### config.mk
export PLATFORM = ihp-sg13g2
export DESIGN_NAME = approx_mult4
export DESIGN_NICKNAME = d
export VERILOG_FILES = /design/src/rtl/approx_mult4.sv
export SDC_FILE = /design/constraint.sdc
export NUM_CORES = 1
export LEC_CHECK = 0
export BUFFER_PORTS_ARGS = -buffer_cell sg13g2_buf_4
export CAP_MARGIN = 5
export CORE_AREA = 20 20 83 86
export CTS_CLUSTER_DIAMETER = 200
export CTS_CLUSTER_SIZE = 7
export DETAILED_ROUTE_END_ITERATION = 10
export DIE_AREA = 0 0 103 106
export PLACE_DENSITY = 0.66
export SYNTH_ARGS = -nofsm -noshare
export SYNTH_HDL_FRONTEND = slang
export SYNTH_SLANG_ARGS = --single-unit
### constraint.sdc
create_clock -name clk -period 1.67 [get_ports clk]
set_clock_uncertainty 0.15 [all_clocks]
set_input_delay 0.167 -clock clk [delete_from_list [all_inputs] [get_ports clk]]
set_output_delay 0.167 -clock clk [all_outputs]
set_load 0.005 [all_outputs]
### src/rtl/approx_mult4.sv
// ---------------------------------------------------------------------------
// approx_mult4 -- registered 4x4 unsigned approximate multiplier
//
// The product is computed from the AND partial products p[i][j] = A[i] & B[j].
// Column 0 is p[0][0]. Column 1 is the OR of its two partial products, and it
// gives no carry into column 2. Columns 2..6 are summed exactly. The result is
// A*B, except that A[1:0] == B[1:0] == 3 gives A*B - 2. The largest result is
// 223 (15 x 15).
//
// Columns 2..6 are reduced to two rows with half/full adders. The final
// carry-propagate adder is chosen by ADDER_SEL:
//   0 ripple-carry, 1 carry-save layer then ripple, 2 carry-select,
//   3 conditional-sum. Any other value builds the ripple-carry adder.
// Every choice gives the same bits.
//
// Build option: define the macro CLK_GATE_EN to clock the Y register through a
// latch-based clock gate enabled by (en | rst). Without the macro, en is a
// synchronous load-enable on a free-running register. y_valid always runs on
// clk. Both builds show the same behaviour at each clock cycle.
//
// Ports:
//   clk      in   1  rising-edge clock
//   rst      in   1  synchronous active-high reset (has priority over en)
//   en       in   1  operand valid / capture enable
//   A        in   4  unsigned multiplicand
//   B        in   4  unsigned multiplier
//   Y        out  8  registered approximate product (holds while en = 0)
//   y_valid  out  1  high for the cycle after a capture
// ---------------------------------------------------------------------------
module approx_mult4 #(
    parameter int ADDER_SEL = 0
) (
    input  logic       clk,
    input  logic       rst,
    input  logic       en,
    input  logic [3:0] A,
    input  logic [3:0] B,
    output logic [7:0] Y,
    output logic       y_valid
);

    // Half adder: {carry, sum}
    function automatic logic [1:0] ha(input logic a, input logic b);
        return {a & b, a ^ b};
    endfunction

    // Full adder: {carry, sum}
    function automatic logic [1:0] fa(input logic a, input logic b, input logic c);
        return {(a & b) | (a & c) | (b & c), a ^ b ^ c};
    endfunction

    function automatic logic [5:0] rca5(input logic [4:0] a, input logic [4:0] b,
                                        input logic cin);
        logic       c;
        logic [5:0] r;
        c = cin;
        r = '0;
        for (int i = 0; i < 5; i++) begin
            r[i] = a[i] ^ b[i] ^ c;
            c    = (a[i] & b[i]) | (c & (a[i] ^ b[i]));
        end
        r[5] = c;
        return r;
    endfunction

    function automatic logic [3:0] rca3(input logic [2:0] a, input logic [2:0] b,
                                        input logic cin);
        logic       c;
        logic [3:0] r;
        c = cin;
        r = '0;
        for (int i = 0; i < 3; i++) begin
            r[i] = a[i] ^ b[i] ^ c;
            c    = (a[i] & b[i]) | (c & (a[i] ^ b[i]));
        end
        r[3] = c;
        return r;
    endfunction

    function automatic logic [2:0] rca2(input logic [1:0] a, input logic [1:0] b,
                                        input logic cin);
        logic       c;
        logic [2:0] r;
        c = cin;
        r = '0;
        for (int i = 0; i < 2; i++) begin
            r[i] = a[i] ^ b[i] ^ c;
            c    = (a[i] & b[i]) | (c & (a[i] ^ b[i]));
        end
        r[2] = c;
        return r;
    endfunction

    // ------------------------------------------------------------------
    // Partial products, pp[i][j] = A[i] & B[j]
    // ------------------------------------------------------------------
    logic [3:0][3:0] pp;

    // NOTE: every signal written in always_comb is assigned on every path
    // (here by the unconditional loop), so no latch is inferred.
    always_comb begin
        for (int i = 0; i < 4; i++) begin
            for (int j = 0; j < 4; j++) begin
                pp[i][j] = A[i] & B[j];
            end
        end
    end

    // Approximate column 1: OR instead of add, so no carry into column 2
    logic c1_or;
    assign c1_or = pp[1][0] | pp[0][1];

    // ------------------------------------------------------------------
    // Reduce columns 2..6 to two rows. Bit k of row_x and row_y has weight
    // 2^k in S, which is column k+2 of the product.
    // Column heights before reduction are 3,4,3,2,1.
    // ------------------------------------------------------------------
    logic [1:0] k0_ha, k1_fa, k1_ha, k2_fa, k2_ha, k3_fa;
    logic [4:0] row_x, row_y;

    assign k0_ha = ha(pp[2][0], pp[1][1]);
    assign k1_fa = fa(pp[3][0], pp[2][1], pp[1][2]);
    assign k1_ha = ha(pp[0][3], k0_ha[1]);
    assign k2_fa = fa(pp[3][1], pp[2][2], pp[1][3]);
    assign k2_ha = ha(k1_fa[1], k1_ha[1]);
    assign k3_fa = fa(pp[3][2], pp[2][3], k2_fa[1]);

    assign row_x = {pp[3][3], k3_fa[0], k2_fa[0], k1_fa[0], k0_ha[0]};
    assign row_y = {k3_fa[1], k2_ha[1], k2_ha[0], k1_ha[0], pp[0][2]};

    // ------------------------------------------------------------------
    // Final carry-propagate adder: s_sum = row_x + row_y (at most 55)
    // ------------------------------------------------------------------
    logic [5:0] s_sum;

    if (ADDER_SEL == 1) begin : g_csa
        // One more carry-save layer, then a ripple adder for sum + carry row
        logic [4:0] csa_s, csa_c;
        logic [5:0] rip;
        assign csa_s = row_x ^ row_y;
        assign csa_c = row_x & row_y;
        assign rip   = rca5(csa_s, {csa_c[3:0], 1'b0}, 1'b0);
        // csa_c[4] and rip[5] can never both be set because the sum is at most 55
        assign s_sum = {rip[5] | csa_c[4], rip[4:0]};
    end else if (ADDER_SEL == 2) begin : g_csel
        // Low 3 bits ripple; the high 2 bits are precomputed for both carries
        logic [3:0] lo;
        logic [2:0] hi0, hi1;
        assign lo    = rca3(row_x[2:0], row_y[2:0], 1'b0);
        assign hi0   = rca2(row_x[4:3], row_y[4:3], 1'b0);
        assign hi1   = rca2(row_x[4:3], row_y[4:3], 1'b1);
        assign s_sum = {(lo[3] ? hi1 : hi0), lo[2:0]};
    end else if (ADDER_SEL == 3) begin : g_cond
        // Conditional sum. Each bit has a sum and a carry for carry-in 0 and
        // for carry-in 1. Blocks of 2 and then 4 are merged by muxes. Bit 0
        // only needs the carry-in 0 case.
        logic [4:0] s0, c0;
        logic [4:1] s1, c1;
        logic [1:0] a_sum, b0_sum, b1_sum;
        logic       a_co, b0_co, b1_co, lo4_co;
        assign s0 = row_x ^ row_y;
        assign c0 = row_x & row_y;
        assign s1 = ~(row_x[4:1] ^ row_y[4:1]);
        assign c1 = row_x[4:1] | row_y[4:1];
        // block [1:0], carry-in 0
        assign a_sum  = {(c0[0] ? s1[1] : s0[1]), s0[0]};
        assign a_co   = c0[0] ? c1[1] : c0[1];
        // block [3:2], both carry-ins
        assign b0_sum = {(c0[2] ? s1[3] : s0[3]), s0[2]};
        assign b1_sum = {(c1[2] ? s1[3] : s0[3]), s1[2]};
        assign b0_co  = c0[2] ? c1[3] : c0[3];
        assign b1_co  = c1[2] ? c1[3] : c0[3];
        // merge into block [3:0], then resolve bit 4
        assign lo4_co = a_co ? b1_co : b0_co;
        assign s_sum  = {(lo4_co ? c1[4] : c0[4]),
                         (lo4_co ? s1[4] : s0[4]),
                         (a_co ? b1_sum : b0_sum),
                         a_sum};
    end else begin : g_rca
        assign s_sum = rca5(row_x, row_y, 1'b0);
    end

    // R = 4*S + 2*c1 + p00; S is at most 55, so R fits in 8 bits
    logic [7:0] r_comb;
    assign r_comb = {s_sum, c1_or, pp[0][0]};

    // ------------------------------------------------------------------
    // Output registers
    // ------------------------------------------------------------------
    logic [7:0] y_d, y_q;
    logic       y_valid_d, y_valid_q;

    always_comb begin
        y_d       = y_q;
        y_valid_d = en;
        if (en) begin
            y_d = r_comb;
        end
    end

`ifdef CLK_GATE_EN
    // Integrated clock gate. The enable is captured while clk is low, so gclk
    // cannot glitch. rst is part of the enable so that the clear still reaches
    // the gated register.
    logic gate_en_lat;
    logic gclk;

    always_latch begin
        if (!clk) begin
            gate_en_lat <= en | rst;
        end
    end

    assign gclk = clk & gate_en_lat;

    always_ff @(posedge gclk) begin
        if (rst) begin
            y_q <= '0;
        end else begin
            y_q <= y_d;
        end
    end
`else
    // NOTE: sequential state is assigned with non-blocking (<=) so that every
    // flop samples values from before the edge, whatever the evaluation order.
    always_ff @(posedge clk) begin
        if (rst) begin
            y_q <= '0;
        end else begin
            y_q <= y_d;
        end
    end
`endif

    always_ff @(posedge clk) begin
        if (rst) begin
            y_valid_q <= 1'b0;
        end else begin
            y_valid_q <= y_valid_d;
        end
    end

    assign Y       = y_q;
    assign y_valid = y_valid_q;

endmodule

### ihp-sg13g2_excerpts/config.mk
# From ihp-sg13g2/config.mk (excerpt)
# The design's config.mk overrides what is set with ?=.
export DONT_USE_CELLS += \
sg13g2_lgcp_1 \
sg13g2_sighold \
sg13g2_slgcp_1 \
sg13g2_dfrbp_2
export IO_PLACER_V ?= Metal2
export IO_PLACER_H ?= Metal3
export CORE_MARGIN ?= 17.5
export PLACE_DENSITY ?= 0.65
export MIN_ROUTING_LAYER    ?= Metal2
export MAX_ROUTING_LAYER    ?= Metal5
### ihp-sg13g2_excerpts/tech.lef
# From ihp-sg13g2/lef/sg13g2_tech.lef (excerpt)
LAYER Metal1
  TYPE ROUTING ;
  DIRECTION HORIZONTAL ;
  PITCH 0.42 ;
  WIDTH 0.16 ;
END Metal1
LAYER Metal2
  TYPE ROUTING ;
  DIRECTION VERTICAL ;
  PITCH 0.48 ;
  WIDTH 0.20 ;
END Metal2
LAYER Metal3
  TYPE ROUTING ;
  DIRECTION HORIZONTAL ;
  PITCH 0.42 ;
  WIDTH 0.20 ;
END Metal3
LAYER Metal4
  TYPE ROUTING ;
  DIRECTION VERTICAL ;
  PITCH 0.48 ;
  WIDTH 0.20 ;
END Metal4
LAYER Metal5
  TYPE ROUTING ;
  DIRECTION HORIZONTAL ;
  PITCH 0.42 ;
  WIDTH 0.20 ;
END Metal5
# From ihp-sg13g2/lef/sg13g2_stdcell.lef (excerpt)
SITE CoreSite
  CLASS CORE ;
  SIZE 0.48 BY 3.78 ;
END CoreSite
### ihp-sg13g2_excerpts/setRC.tcl
# From ihp-sg13g2/setRC.tcl (excerpt)
# Resistance in kohm and capacitance in pF, per um of wire. Final timing uses extracted values instead.
set_layer_rc -layer Metal2 -resistance 2.53519E-03 -capacitance 1.69121E-04
set_layer_rc -layer Metal3 -resistance 1.54329E-03 -capacitance 1.82832E-04
set_layer_rc -layer Metal4 -resistance 6.31424E-04 -capacitance 1.66454E-04
set_layer_rc -layer Metal5 -resistance 6.84051E-04 -capacitance 8.57431E-05
set_wire_rc -signal -resistance 2.07259E-03 -capacitance 1.73072E-04
set_wire_rc -clock -resistance 2.48603E-03 -capacitance 1.44812E-04
### ihp-sg13g2_excerpts/cells.lib
/* An excerpt, not the whole library; the values are those that the flow read. It holds, for a
   selection of cell families, the type with the most total area after synthesis of run 1. It also
   covers part of the worst setup path after layout of run 1. Delay tables are given for some arcs
   of that path. Of an arc's conditions, only those that set its delay on the path are kept. The
   other tables are samples, cut to their first index points. Other cells, attributes and tables are
   omitted. */
/* ihp-sg13g2/lib/sg13g2_stdcell_typ_1p20V_25C.lib */
library (sg13g2_stdcell_typ_1p20V_25C) {
  delay_model : table_lookup;
  capacitive_load_unit (1,pf);
  leakage_power_unit : "1pW";
  time_unit : "1ns";
  voltage_unit : "1V";
  nom_temperature : 25;
  nom_voltage : 1.2;
  operating_conditions (sg13g2_stdcell_typ_1p20V_25C) {
    process : 1;
    temperature : 25;
    voltage : 1.2;
  }
  lu_table_template (TIMING_DELAY_7x7ds1) {
    variable_1 : input_net_transition;
    variable_2 : total_output_net_capacitance;
  }
  power_lut_template (passive_POWER_7x1ds1) {
    variable_1 : input_transition_time;
  }
  cell (sg13g2_a21o_1) {
    area : 12.7008;
    pin (X) {
      direction : "output";
      function : "((A1*A2)+B1)";
      timing () {
        related_pin : "B1";
        timing_sense : positive_unate;
        timing_type : combinational;
        when : "(A1 * !A2)";
        cell_rise (TIMING_DELAY_7x7ds1) {
          index_1 ("0.0186, 0.0966, 0.174, 0.3294, 0.6408, 1.263, 2.5074");
          index_2 ("0.001, 0.0234, 0.039, 0.0648, 0.108, 0.18, 0.3");
          values ( \
            "0.0528939, 0.119182, 0.162454, 0.234033, 0.353477, 0.552233, 0.883901", \
            "0.0869486, 0.154797, 0.198204, 0.269648, 0.389098, 0.588219, 0.919637", \
            "0.1082, 0.178382, 0.221807, 0.293328, 0.412742, 0.611809, 0.94361", \
            "0.137853, 0.21279, 0.256154, 0.327663, 0.447181, 0.64617, 0.977618", \
            "0.178423, 0.263195, 0.306937, 0.377996, 0.497731, 0.696729, 1.02797", \
            "0.22932, 0.331993, 0.376173, 0.446838, 0.56613, 0.765371, 1.09687", \
            "0.294517, 0.42102, 0.470715, 0.5439, 0.663556, 0.86313, 1.19448" \
          );
        }
      }
    }
    pin (A1) {
      direction : "input";
      capacitance : 0.00271758;
    }
    pin (A2) {
      direction : "input";
      capacitance : 0.00280734;
    }
    pin (B1) {
      direction : "input";
      capacitance : 0.00263163;
    }
  }
  cell (sg13g2_a21oi_1) {
    area : 9.072;
    cell_leakage_power : 114.477;
    pin (Y) {
      direction : "output";
      function : "!((A1*A2)+B1)";
    }
    pin (A1) {
      direction : "input";
      capacitance : 0.00301392;
    }
    pin (A2) {
      direction : "input";
      capacitance : 0.00304949;
    }
    pin (B1) {
      direction : "input";
      capacitance : 0.00287829;
    }
  }
  cell (sg13g2_buf_4) {
    area : 14.5152;
    pin (X) {
      direction : "output";
      function : "A";
      timing () {
        related_pin : "A";
        timing_sense : positive_unate;
        timing_type : combinational;
        cell_rise (TIMING_DELAY_7x7ds1) {
          index_1 ("0.0186, 0.0966, 0.174, 0.3294, 0.6408, 1.263, 2.5074");
          index_2 ("0.001, 0.0936, 0.156, 0.2592, 0.432, 0.72, 1.2");
          values ( \
            "0.0708627, 0.146472, 0.190494, 0.262318, 0.382614, 0.582578, 0.915767", \
            "0.112562, 0.189354, 0.233147, 0.305124, 0.425221, 0.625319, 0.958699", \
            "0.142069, 0.221334, 0.264958, 0.336668, 0.456993, 0.657009, 0.989728", \
            "0.186016, 0.270647, 0.313167, 0.384914, 0.504516, 0.704125, 1.03711", \
            "0.250398, 0.343617, 0.387176, 0.458528, 0.576566, 0.774763, 1.10751", \
            "0.343592, 0.452729, 0.497676, 0.567669, 0.685707, 0.882699, 1.21466", \
            "0.476174, 0.609273, 0.659483, 0.731131, 0.84833, 1.04444, 1.3752" \
          );
        }
      }
    }
    pin (A) {
      direction : "input";
      capacitance : 0.00370215;
    }
  }
  cell (sg13g2_dfrbpq_1) {
    area : 48.9888;
    cell_leakage_power : 510.516;
    pin (Q) {
      direction : "output";
      function : "IQ";
    }
    pin (CLK) {
      direction : "input";
      capacitance : 0.00276968;
      internal_power () {
        rise_power (passive_POWER_7x1ds1) {
          index_1 ("0.0186, 0.0966");
          values ( \
            "0.0110468, 0.0106605" \
          );
        }
      }
    }
    pin (D) {
      direction : "input";
      capacitance : 0.00141962;
    }
    pin (RESET_B) {
      direction : "input";
      capacitance : 0.00508666;
    }
    ff (IQ,IQN) {
      clear : "RESET_B'";
      clocked_on : "CLK";
      next_state : "D";
    }
  }
  cell (sg13g2_nand2_1) {
    area : 7.2576;
    cell_leakage_power : 81.2456;
    pin (Y) {
      direction : "output";
      function : "!(A*B)";
    }
    pin (A) {
      direction : "input";
      capacitance : 0.00288593;
    }
    pin (B) {
      direction : "input";
      capacitance : 0.00297812;
    }
  }
  cell (sg13g2_o21ai_1) {
    area : 9.072;
    cell_leakage_power : 126.64;
    pin (Y) {
      direction : "output";
      function : "!((A1+A2)*B1)";
    }
    pin (A1) {
      direction : "input";
      capacitance : 0.00337155;
    }
    pin (A2) {
      direction : "input";
      capacitance : 0.0033406;
    }
    pin (B1) {
      direction : "input";
      capacitance : 0.00320963;
    }
  }
  cell (sg13g2_xnor2_1) {
    area : 14.5152;
    cell_leakage_power : 194.767;
    pin (Y) {
      direction : "output";
      function : "!(A^B)";
    }
    pin (A) {
      direction : "input";
      capacitance : 0.00562179;
    }
    pin (B) {
      direction : "input";
      capacitance : 0.00508831;
    }
  }
}
[Yosys cells after proc, flatten, opt, wreduce, memory -nomap -nowiden]
Cells that the tools add are included.
Storage, ports and cells
  bits in registers: 9
  input bits: 11
  output and inout port bits: 9
Operators by class
  bitwise gates (word level): 66
Operator list (number)
  1-bit AND: 37
  1-bit XOR: 18
  1-bit OR: 11

[Depth between registers and ports, before layout]
Gate-level depths: netlist of run 1.
  depth after elaboration: 12
  depth in mapped cells: 8
  depth with buffers taken out: 7

[Worst setup path before layout of run 1]
OpenSTA, ideal clock, no wires.
  kind: input port to flip-flop
  start: input port A[1]
  end: register y_q[6] (netlist: Y[6])
  data arrival time: 1112 ps
  data required time: 1395 ps
  slack: 284 ps
  stages: 8
  path through: buf_8 nand2_2 xnor2_1 nor3_1 nor4_2 a21oi_1 nor3_1 nor4_2
Between the ends
  longest elaborated chain between the ends: 11
  elaborated cells on any way between the ends: 39
  classes of those cells: bitwise: 39
Ends and longest elaborated chain
  start, declared: line 36  | input logic [3:0] A,
  1-bit AND: line 104  | pp[i][j] = A[i] & B[j];
  1-bit AND (on tied branches): line 44, 49
  1-bit XOR or 1-bit OR (tied branches): line 44, 49
  1-bit XOR or 1-bit OR (tied branches): line 60, 49
  1-bit AND or 1-bit XOR (tied branches): line 60, 44
  1-bit OR or 1-bit XOR (tied branches): line 60  | c = (a[i] & b[i]) | (c & (a[i] ^ b[i]));
  1-bit AND: line 60
  1-bit OR: line 60
  1-bit AND: line 60
  1-bit OR: line 60
  1-bit XOR *: line 59  | r[i] = a[i] ^ b[i] ^ c;
  end signal, assigned: line 230  | y_q <= y_d;
  end, declared: line 190  | logic [7:0] y_d, y_q;
Mark *: on every way between the ends. The rest lies on a longest branch, timed or not.
A chain may end at the register's enable or synchronous reset.

[Worst setup path after layout of run 1]
  start: input port A[3]
  end: register y_q[6] (netlist: Y[6])
Between the ends
  longest elaborated chain between the ends: 11
  elaborated cells on any way between the ends: 39
  classes of those cells: bitwise: 39
Ends and longest elaborated chain
  1-bit AND: line 104
  1-bit XOR or 1-bit AND (tied branches): line 49  | return {(a & b) | (a & c) | (b & c), a ^ b ^ c};
  1-bit XOR or 1-bit OR (tied branches): line 49
  1-bit XOR or 1-bit OR (tied branches): line 60, 49
  1-bit AND or 1-bit XOR (tied branches): line 60, 44
  1-bit OR or 1-bit XOR (tied branches): line 60
  1-bit AND: line 60
  1-bit OR: line 60
  1-bit AND: line 60
  1-bit OR: line 60
  1-bit XOR *: line 59
Marked as above.

[Use of the excerpt's cells after synthesis of run 1]
Instances and area
  dfrbpq_1: number 9, area 440.9 um^2
  a21oi_1: number 13, area 117.9 um^2
  xnor2_1: number 8, area 116.1 um^2
  o21ai_1: number 12, area 108.9 um^2
  nand2_1: number 12, area 87.1 um^2
  buf_4: number 1, area 14.5 um^2
  a21o_1: number 1, area 12.7 um^2
  types not in the excerpt (24): number 83, area 876.3 um^2
  all cells: number 139, area 1774.4 um^2

[Slew, load and delay along the final worst setup path of run 1]
Loads are pin plus wire capacitance. Wire resistance can move a delay away from a plain table lookup.
Start of the path
  kind: input port to flip-flop
  input arrival: 0.1670 ns
Arcs
  buf_4: pins A->X, edges rise->rise, wire delay to the input 0.0001 ns, input slew 0.0001 ns, fanout 4, output load 0.0230 pF, cell delay 0.0788 ns
  buf_1: pins A->X, edges rise->rise, wire delay to the input 0.0002 ns, input slew 0.0380 ns, fanout 6, output load 0.0259 pF, cell delay 0.1305 ns
  nor2_1: pins B->Y, edges rise->fall, wire delay to the input 0.0001 ns, input slew 0.1114 ns, fanout 1, output load 0.0050 pF, cell delay 0.0600 ns
  mux2_1: pins A0->X, edges fall->fall, wire delay to the input 0.0000 ns, input slew 0.0391 ns, fanout 1, output load 0.0046 pF, cell delay 0.1175 ns
  a221oi_1: pins A1->Y, edges fall->rise, wire delay to the input 0.0000 ns, input slew 0.0395 ns, fanout 3, output load 0.0160 pF, cell delay 0.2485 ns
  and2_1: pins B->X, edges rise->rise, wire delay to the input 0.0003 ns, input slew 0.2586 ns, fanout 2, output load 0.0073 pF, cell delay 0.1597 ns
  a21o_1: pins B1->X, edges rise->rise, wire delay to the input 0.0000 ns, input slew 0.0468 ns, fanout 2, output load 0.0101 pF, cell delay 0.0924 ns
  a221oi_1: pins B1->Y, edges rise->fall, wire delay to the input 0.0001 ns, input slew 0.0570 ns, fanout 1, output load 0.0062 pF, cell delay 0.0844 ns
  nor4_2: pins C->Y, edges fall->rise, wire delay to the input 0.0000 ns, input slew 0.0954 ns, fanout 1, output load 0.0019 pF, cell delay 0.1200 ns
End of the path
  data arrival time: 1.2598 ns
  data required time: 1.5466 ns
  slack: 0.2868 ns

==> key figures, run 1 <==
Power and ir drop
  • Total power: 0.000559 W
  • P_leak: between 100 and 150 nW
  • Power density of the placed cells: around 260 nW/um^2
  • Peak supply drop: 0.00209 V

Timing
  • Final setup fails: 0
  • RSZ-0062 raised after global routing: false
  • Period Utilization, post-route: 82.8%
  • Max-fanout violation count: 0
  • Final min period: about 1.4 ns
  • Pins Over Slew Limit: 0
  • Final setup margin: between 0.2 and 0.3 ns
  • Final hold viol count: 0
  • Slew headroom: 89.7%
  • Setup Total Neg Slack: 0 ns
  • Slew @ Worst Pin: around 0.26 ns
  • Fmax: just over 700 MHz

Finish
  • Share of layout cells above drive strength 1: between 10% and 20%
  • Synthesis-to-finish area growth: 19.0%
  • Nets: 185
  • FILL cells: 224
  • Finished Core Util: between 50% and 60%
  • Diodes inserted: 0

Floorplanning
  • Core area: 3770 um^2
  • Initial cell density of the core: around 47%
  • Floorplan row count: 16
  • Die area: about 11000 um^2
  • Top-Level Pins: 20
  • Die Wd: approximately 100 um
  • Die Ht: 106 um
  • Tap cells: 0

Synthesis
  • Top-count cell post-synth: a21oi_1
  • Syn_area_per_cell: roughly 13 um^2
  • Top post-synthesis cells by count: 13 x a21oi_1, 12 x nand2_1, 12 x nor2_1, 12 x o21ai_1, 10 x inv_1
  • Top_reg_cell synth: dfrbpq_1
  • Synth top area cells: dfrbpq_1 25%, a21oi_1 6.6%, xnor2_1 6.5%
  • Largest area contributor in the netlist: dfrbpq_1
  • Mapped Cells: approximately 140
  • Seq cells post-synth: 9
  • Post-synthesis sequential area ratio: 24.8%
  • YS warnings: 1
  • Syn Std Cell Area: about 1800 um^2
  • Yosys top cell area share: approximately a quarter
  • Yosys cell types: 31

Worst setup path
  • Slowest Stage Delay on Critical Path: around 0.25 ns
  • Reg-to-reg startpoint: Y[6]
  • R2r setup slk: roughly 1 ns
  • Reg-to-Reg End: Y[6]
  • Most used cell, CP: a221oi_1
  • Worst reg-to-reg path cell count: 2
  • Ordered cell list for the critical path: buf_4 > buf_1 > nor2_1 > mux2_1 > a221oi_1 > and2_1 > a21o_1 > a221oi_1 > nor4_2
  • Critical path's top delay family: compound AO/OA/AOI/OAI gates
  • Worst path required time: roughly 1.6 ns
  • Crit path max fanout: 6
  • Worst path buffer plus inverter count: 2
  • Startpoint types: primary input
  • WP data arrival: 1.26 ns
  • CP max stage cell: a221oi_1
  • Crit end category: flop
  • Setup CP Type: primary input to flop

Place
  • Hpwl dp: a little under 3000 um
  • IO buf count: 19
  • Setup slack after placement: between 0.1 and 0.15 ns
  • Global placer's final weighted congestion: around 0.48

Clock tree
  • Clock latency on the worst-skew pair: 0.16 ns
  • CTS tree: done
  • Clk buf depth: 2
  • Clock Tree Root: buf_2
  • H-tree levels: 1
  • CTS sink cnt: 9
  • # Post-CTS Setup Buffers: 0
  • Num CTS Buffers: 3
  • Reg clk slew, reported paths: about 0.05 ns

Routing
  • Pre-antenna DRT Iters: 4
  • Routed length per placed instance: roughly 21 um
  • Residual DRC: 0
  • DRT iter0 DRCs: 53
  • Routed Antenna Nets: 0
  • Routed vias/inst: 5.91
  • Drt total wl: between 3000 and 4000 um
  • Vias: a little over 1000

GRT
  • Antenna violations before repair: 0
  • Total gr overflow: 0
  • Largest net degree at the start of global routing: 9
  • Vias in the first global route: roughly 1000
  • Gr usage total: about 4.9%
  • Most Used Layer, Global Route: Metal2
  • GR Util Metal4: 0%
  • GR Layer Usage Metal2: between 10 and 15%
  • Metal3 GRT Util: just under 7%
  • Global-route wire length before repair: roughly 6100 um

Status
  • Run status: finished, final reports clean

Min path
  • Worst Hold Path Cells: 3
  • Hold wc startpoint: en
  • HP Class: primary input to flop
  • Hold Path Sink: Y[5]

Job
  • Max cap viols: 0
## how the worst max path moves through the flow
stage / endpoint / cells past startpoint / start
floorplan: Y[6] / 8 / A[1]
global placement: Y[6] / 9 / B[0]
detailed placement: Y[5] / 9 / B[0]
CTS: Y[6] / 9 / A[3]
global route: Y[5] / 9 / B[0]
finish: Y[6] / 9 / A[3]
## stage by stage
stage | cell area (um^2) | std cells | hold slack, ns
after CTS | 2100 | 172 | 0.00357
final | 2110 | 173 | 0.0903
after global placement | 2060 | 168 | 0.138
after global routing | 2110 | 173 | 0.0927
after detailed placement | 2060 | 168 | 0.142
after floorplan | 1830 | 147 | 0.0697
## cells in the final DEF (no fill, tap or decap), types with 3 or more instances in the layout
master	instances
o21ai_1	12
nor4_1	3
buf_1	10
inv_1	11
nand3b_1	3
nor3_1	7
tiehi	9
nand2_1	12
a21oi_1	13
nor2_1	12
nor2b_1	3
and4_1	3
nor4_2	3
nand2_2	3
and2_1	4
xnor2_1	8
buf_2	3
nand3_1	7
dfrbpq_1	9
buf_4	19
a221oi_1	5
## sequential cells by signal, indices dropped and copies added (netlist names)
signal	count
Y	8
y_valid	1
## area by class of cell
type                       count  area (um^2)  share of cell area (%)
timing repair buffer          30          365                    17.3
clock inverter                 1         5.44                   0.258
inverter                      10         54.4                    2.58
tie                            9         65.3                    3.09
sequential                     9          441                    20.9
clock buffer                   3         27.2                    1.29
multi-input combinational    111         1150                    54.6
## routing by layer
layer / part of all wire (%) / vias up / wire length [um]
Metal5: 0 / - / 0
Metal4: 4.2 / 0 / 149
Metal3: 45 / 28 / 1590
Metal2: 51 / 435 / 1820
Metal1: - / 560 / -
## worst register-to-register path: stages, from the launching register on
cell and delay [ns]:
dfrbpq_1 0.19, o21ai_1 0.08, nor4_2 0.13
## cells by family after synthesis
group / count (synthesis) / share of synthesized area, %
buffers and inverters: 18 / 9.71
XOR/XNOR: 10 / 8.18
other: 1 / 0.409
multiplexers: 1 / 1.02
AND/OR/NAND/NOR: 67 / 37.0
flip-flops: 9 / 24.8
AO/OA/AOI/OAI: 33 / 18.8
## what timing repair did
item	CTS	global route
hold buffers	0	1
resized for setup	0	0
hold endpoints to repair	0	3
## where the power goes
group | switching, W | internal, W
Sequential | 0.00000515 | 0.000310
Clock | 0.0000470 | 0.0000375
Combinational | 0.0000844 | 0.0000756
Total | 0.000137 | 0.000423
(Power assumes the default switching activity.)
==> inputs of run 2 (changes only) <==
Settings changed: PLACE_DENSITY 0.66 to 0.69.
Clock period 1.67 ns to 1.1 ns, I/O delays scaled along.
==> run 2 against run 1 <==
  * The flow now finishes with violations (setup timing)
  * Combinational power is 140% higher
  * Final cell count grew 30%
  * First-iteration DRC count increased to 2.6 times the previous value
  * Total power increased by 78%
  * Sequential cell count did not move
  * Critical path type unchanged
  * Critical endpoint unchanged
  * Largest power group unchanged
==> key figures, run 2 (synthesis gave the netlist of run 1 again) <==
Finish
  • Share of layout cells above drive strength 1: 27.6%
  • Diodes inserted: 0
  • Commonest non-fill, non-tap cell in the layout: buf_1
  • Finished Core Util: 77.5%
  • Nets: between 200 and 250
  • Cell area after layout: roughly 3000 um^2
  • Max reg flops: 8
  • FILL cells: between 150 and 200
  • Synthesis-to-finish area growth: 64.8%
  • Commonest non-fill, non-tap cells in the layout: 44 x buf_1, 16 x buf_2, 13 x buf_4

Power and ir drop
  • Peak supply drop: approximately 0.0021 V
  • Power density of the placed cells: ~340 nW/um^2
  • P_leak: 76.8 nW
  • Total power: about 0.001 W

Worst setup path
  • Critical path's top delay family: compound AO/OA/AOI/OAI gates
  • CP max stage cell: a221oi_1
  • Crit end category: flop
  • Startpoint types: primary input
  • Slowest Stage Delay on Critical Path: between 0.15 and 0.2 ns
  • Most used cell, CP: a221oi_1
  • Setup CP Type: primary input to flop
  • Worst path buffer plus inverter count: 2
  • Crit path max fanout: 4
  • Ordered cell list for the critical path: buf_16 > nand3_1 > mux2_1 > a221oi_1 > buf_2 > and2_1 > a21o_1 > a221oi_1 > nor4_2
  • WP data arrival: 1.22 ns
  • Worst path required time: about 0.98 ns

Routing
  • Routed vias/inst: ~6
  • Vias: 1388
  • Pre-antenna DRT Iters: 4
  • DRT iter0 DRCs: ~140
  • Residual DRC: 0
  • Metal3 wire len: 1870 um
  • Routed Antenna Nets: 0
  • WL Metal4: 765 um
  • WL Metal2: 2840 um
  • Routed length per placed instance: 24.3 um
  • Drt total wl: between 5000 and 6000 um

Timing
  • Setup Total Neg Slack: -0.893 ns
  • Fmax: 744 MHz
  • RSZ-0062 raised after global routing: true
  • Final setup fails: 5
  • Slew headroom: approximately nine tenths
  • Final hold viol count: 0
  • Final min period: between 1 and 1.5 ns
  • Slew @ Worst Pin: roughly 0.22 ns
  • Period Utilization, post-route: 122%
  • Final setup margin: -0.244 ns
  • Pins Over Slew Limit: 0
  • Max-fanout violation count: 0

Clock tree
  • Reg clk slew, reported paths: around 0.050 ns
  • CTS sink cnt: 9
  • CTS tree: done
  • Clock latency on the worst-skew pair: around 0.16 ns
  • Clk buf depth: 2
  • Clock Tree Root: buf_2
  • Num CTS Buffers: 3
  • H-tree levels: 1

Floorplanning
  • Initial cell density of the core: 47.0%
  • Tap cells: 0
  • Top-Level Pins: 20
  • Die area: 10900 um^2
  • Die Ht: between 100 and 150 um
  • Die Wd: between 100 and 150 um
  • Core area: approximately 3800 um^2
  • Floorplan row count: 16

Place
  • Hpwl dp: ~3500 um
  • Area after DPL: between 2000 and 2500 um^2
  • Global placer's final weighted congestion: between 0.4 and 0.5
  • IO buf count: 19
  • Setup slack after placement: -0.356 ns

GRT
  • Antenna violations before repair: 0
  • Global-route wire length before repair: between 8000 and 9000 um
  • Total gr overflow: 0
  • Vias in the first global route: ~1300
  • Gr usage total: roughly 6.8%
  • Largest net degree at the start of global routing: 9

Status
  • Run status: complete, but fails checks
  • Failing checks: setup timing

Min path
  • HP Class: primary input to flop

Job
  • Max cap viols: 0
==> run 2: path summary, 6_finish.rpt <==
| path | startpoint | cells after the start | to | slack (ns) |
|---|---|---|---|---|
| max | B[3] | 9 | Y[6] | -0.24 |
| min | en | 3 | Y[5] | 0.04 |
| max reg2reg | Y[6] | 2 | Y[6] | 0.42 |
| min reg2reg | Y[7] | 2 | Y[7] | 0.16 |
==> run 2: cell type report <==
cell class                      instances  area (um^2)  share of cell area (%)
Tie cell                                9         65.3                    2.23
Clock buffer                            3         27.2                   0.931
Clock inverter                          1         5.44                   0.186
Multi-Input combinational cell        111         1230                    42.2
Inverter                               10         54.4                    1.86
Sequential cell                         9          441                    15.1
Timing Repair Buffer                   82         1100                    37.5
==> run 2: routing by layer <==
layer / global-route usage (%) / part of all wire (%) / up-vias
Metal2: 20.1 / 52 / 605
Metal1: - / - / 663
Metal3: 8.20 / 34 / 120
Metal5: 0 / 0 / -
Metal4: 0.782 / 14 / 0
==> run 2: power breakdown <==
group / switching, W / total, W / internal, W
sequential: 0.00000812 / 0.000478 / 0.000470
combinational: 0.000178 / 0.000390 / 0.000212
clock: 0.0000712 / 0.000128 / 0.0000569
total: 0.000257 / 0.000996 / 0.000739
==> run 2: tightest hold or removal path, stage by stage <==
cell	delay [ns]
buf_4	0.07
o21ai_1	0.09
nor3_1	0.04
==> run 2: what timing repair did <==
action	4_1_cts	5_1_grt
setup buffers	10	5
setup endpoints to repair	5	5
hold endpoints to repair	6	0
hold buffers	1	0
pin swaps	25	26
gates resized for setup	19	17
==> run 2: stage by stage <==
stage | hold slack (ns) | cells
after detailed placement | 0.117 | 209
final | 0.0388 | 225
after global routing | 0.0423 | 225
after CTS | 0.0408 | 222
after global placement | 0.116 | 209
after floorplan | 0.0127 | 147
==> inputs of run 3 (changes only) <==
Settings changed: CORE_AREA 20 20 83 86 to unset, CORE_MARGIN set to 20, CORE_UTILIZATION set to 25, DIE_AREA 0 0 103 106 to unset, PLACE_DENSITY 0.69 to unset.
==> run 3 against run 2 <==
  * The run still ends with setup timing unresolved
  * Final cell count decreased by 2.7%
  * Combinational power decreased by 5%
  * Via count decreased by 13%
  * Worst hold slack improved by 0.00070 ns
  * Clock power increased by 39%
  * Maximum frequency increased by 11%
  * Non-clock buffer count decreased by 6
  * Global-route usage decreased by 2.9 points
  * Critical path depth unchanged
  * First-iteration DRC count decreased by 63%
  * Critical endpoint unchanged
  * Largest power group unchanged
==> key figures, run 3 (synthesis gave the netlist of run 1 again) <==
Finish
  • Commonest non-fill, non-tap cells in the layout: 39 x buf_1, 15 x buf_4, 12 x o21ai_1
  • Finished Core Util: between 40% and 50%
  • FILL cells: 440
  • Synthesis-to-finish area growth: 65.0%
  • Share of layout cells above drive strength 1: about 27%
  • Cell area after layout: approximately 2900 um^2
  • Commonest non-fill, non-tap cell in the layout: buf_1
  • Nets: between 200 and 250
  • Max reg flops: 8
  • Diodes inserted: 0

Power and ir drop
  • Clk network pwr share: between 10% and 20%
  • Sequential share of power: 46.7%
  • P_leak: approximately 250 nW
  • Sw frac: between 20% and 30%
  • Combinational share of power: approximately 36%
  • Peak supply drop: ~0.0017 V
  • Power density of the placed cells: approximately 350 nW/um^2
  • Internal power: just under 0.0008 W
  • Switching power: around 0.00024 W

Place
  • Global placer's final weighted congestion: slightly below 0.5
  • Setup slack after placement: -0.321 ns
  • Area after DPL: 2440 um^2
  • IO buf count: 19
  • Hpwl dp: between 3000 and 4000 um

Timing
  • Final setup fails: 4
  • RSZ-0062 raised after global routing: true
  • Fmax: 827 MHz
  • Setup Total Neg Slack: -0.333 ns
  • Slew headroom: between 90% and 100%
  • Hold Worst Slack: 0.0395 ns
  • Slew @ Worst Pin: 0.191 ns
  • Final setup margin: -0.109 ns
  • Pins Over Slew Limit: 0
  • Final hold viol count: 0
  • Period Utilization, post-route: 110%
  • Final min period: around 1.2 ns
  • Max-fanout violation count: 0

Worst setup path
  • Crit end category: flop
  • CP Launch Point: A[1]
  • Crit path max fanout: 5
  • Reg-to-reg startpoint: Y[6]
  • Startpoint types: primary input
  • Worst path required time: 0.98 ns
  • Setup CP Type: primary input to flop
  • WP data arrival: ~1.1 ns

Floorplanning
  • Tap cells: 0
  • Initial cell density of the core: a little over a quarter
  • Top-Level Pins: 20
  • Die area: between 15000 and 20000 um^2
  • Core area: ~6700 um^2
  • Die Ht: roughly 120 um
  • Floorplan row count: 21
  • Die Wd: about 120 um

Min path
  • Hold wc startpoint: en
  • HP Class: primary input to flop

Job
  • Max cap viols: 0

Clock tree
  • CTS tree: done
  • Clock latency on the worst-skew pair: about 0.17 ns
  • Clock Tree Root: buf_4
  • Num CTS Buffers: 3
  • Clk buf depth: 2
  • Reg clk slew, reported paths: approximately 0.040 ns
  • H-tree levels: 1
  • CTS sink cnt: 9

GRT
  • Global-route wire length before repair: 7030 um
  • Antenna violations before repair: 0
  • Gr usage total: 3.88%
  • Total gr overflow: 0
  • Vias in the first global route: roughly 1300
  • Largest net degree at the start of global routing: 9

Routing
  • Routed vias/inst: approximately 5.5
  • Routed Antenna Nets: 0
  • Vias: 1211
  • Routed length per placed instance: 20.4 um
  • Drt total wl: between 4000 and 5000 um
  • Pre-antenna DRT Iters: 4
  • Residual DRC: 0
  • WL Metal2: 2420 um
  • DRT iter0 DRCs: 51
  • WL Metal4: roughly 50 um
  • Metal3 wire len: approximately 2000 um

Status
  • Run status: complete, but fails checks
  • Failing checks: setup timing
-- run 3: layer usage --
layer,global-route usage [%],part of all wire (%)
Metal2,9.89,54
Metal3,6.10,44
Metal4,0,1.1
Metal5,0,0
-- run 3: critical path: stages --
cell,delay [ns]
buf_16,0.05
nand2_2,0.06
xnor2_1,0.09
buf_2,0.13
nor4_2,0.06
nor4_2,0.21
a21o_1,0.17
a221oi_1,0.09
nor4_2,0.11
-- run 3: per-stage QoR --
stage          total power (W)  std cells
2_1_floorplan         0.000663        147
3_3_place_gp          0.000774        207
3_5_place_dp          0.000778        207
4_1_cts                0.00101        221
5_1_grt                0.00108        219
6_report               0.00103        219
-- run 3: power by group through the flow --
stage	Sequential [W]	Clock, W	Combinational (W)
finish	0.000480	0.000178	0.000371
global route	0.000482	0.000197	0.000402
CTS	0.000481	0.000181	0.000350
detailed placement	0.000485	0	0.000293
global placement	0.000485	0	0.000289
floorplan	0.000484	0	0.000179
-- run 3: layout make-up --
cell class,instances,area [um^2],area share [%]
Clock buffer,3,43.5,1.49
Timing Repair Buffer,76,1100,37.5
Multi-Input combinational cell,111,1220,41.7
Clock inverter,1,5.44,0.186
Sequential cell,9,441,15.1
Inverter,10,54.4,1.86
Tie cell,9,65.3,2.23
-- run 3: path summary, 6_finish.rpt --
path                             end  slack, ns  cells past startpoint
worst max-delay path            Y[6]      -0.11                      9
worst min-delay path            Y[5]       0.04                      3
worst max register to register  Y[6]       0.37                      2
worst min register to register  Y[0]       0.16                      2
-- run 3: repair_timing --
action                                  CTS  global route
gates resized for setup                  26             9
endpoints found under the hold margin     6             0
cloned                                    0             0
setup buffers                             9             1
hold buffers                              1             0
endpoints found under the setup margin    5             5
pin swaps                                23            13
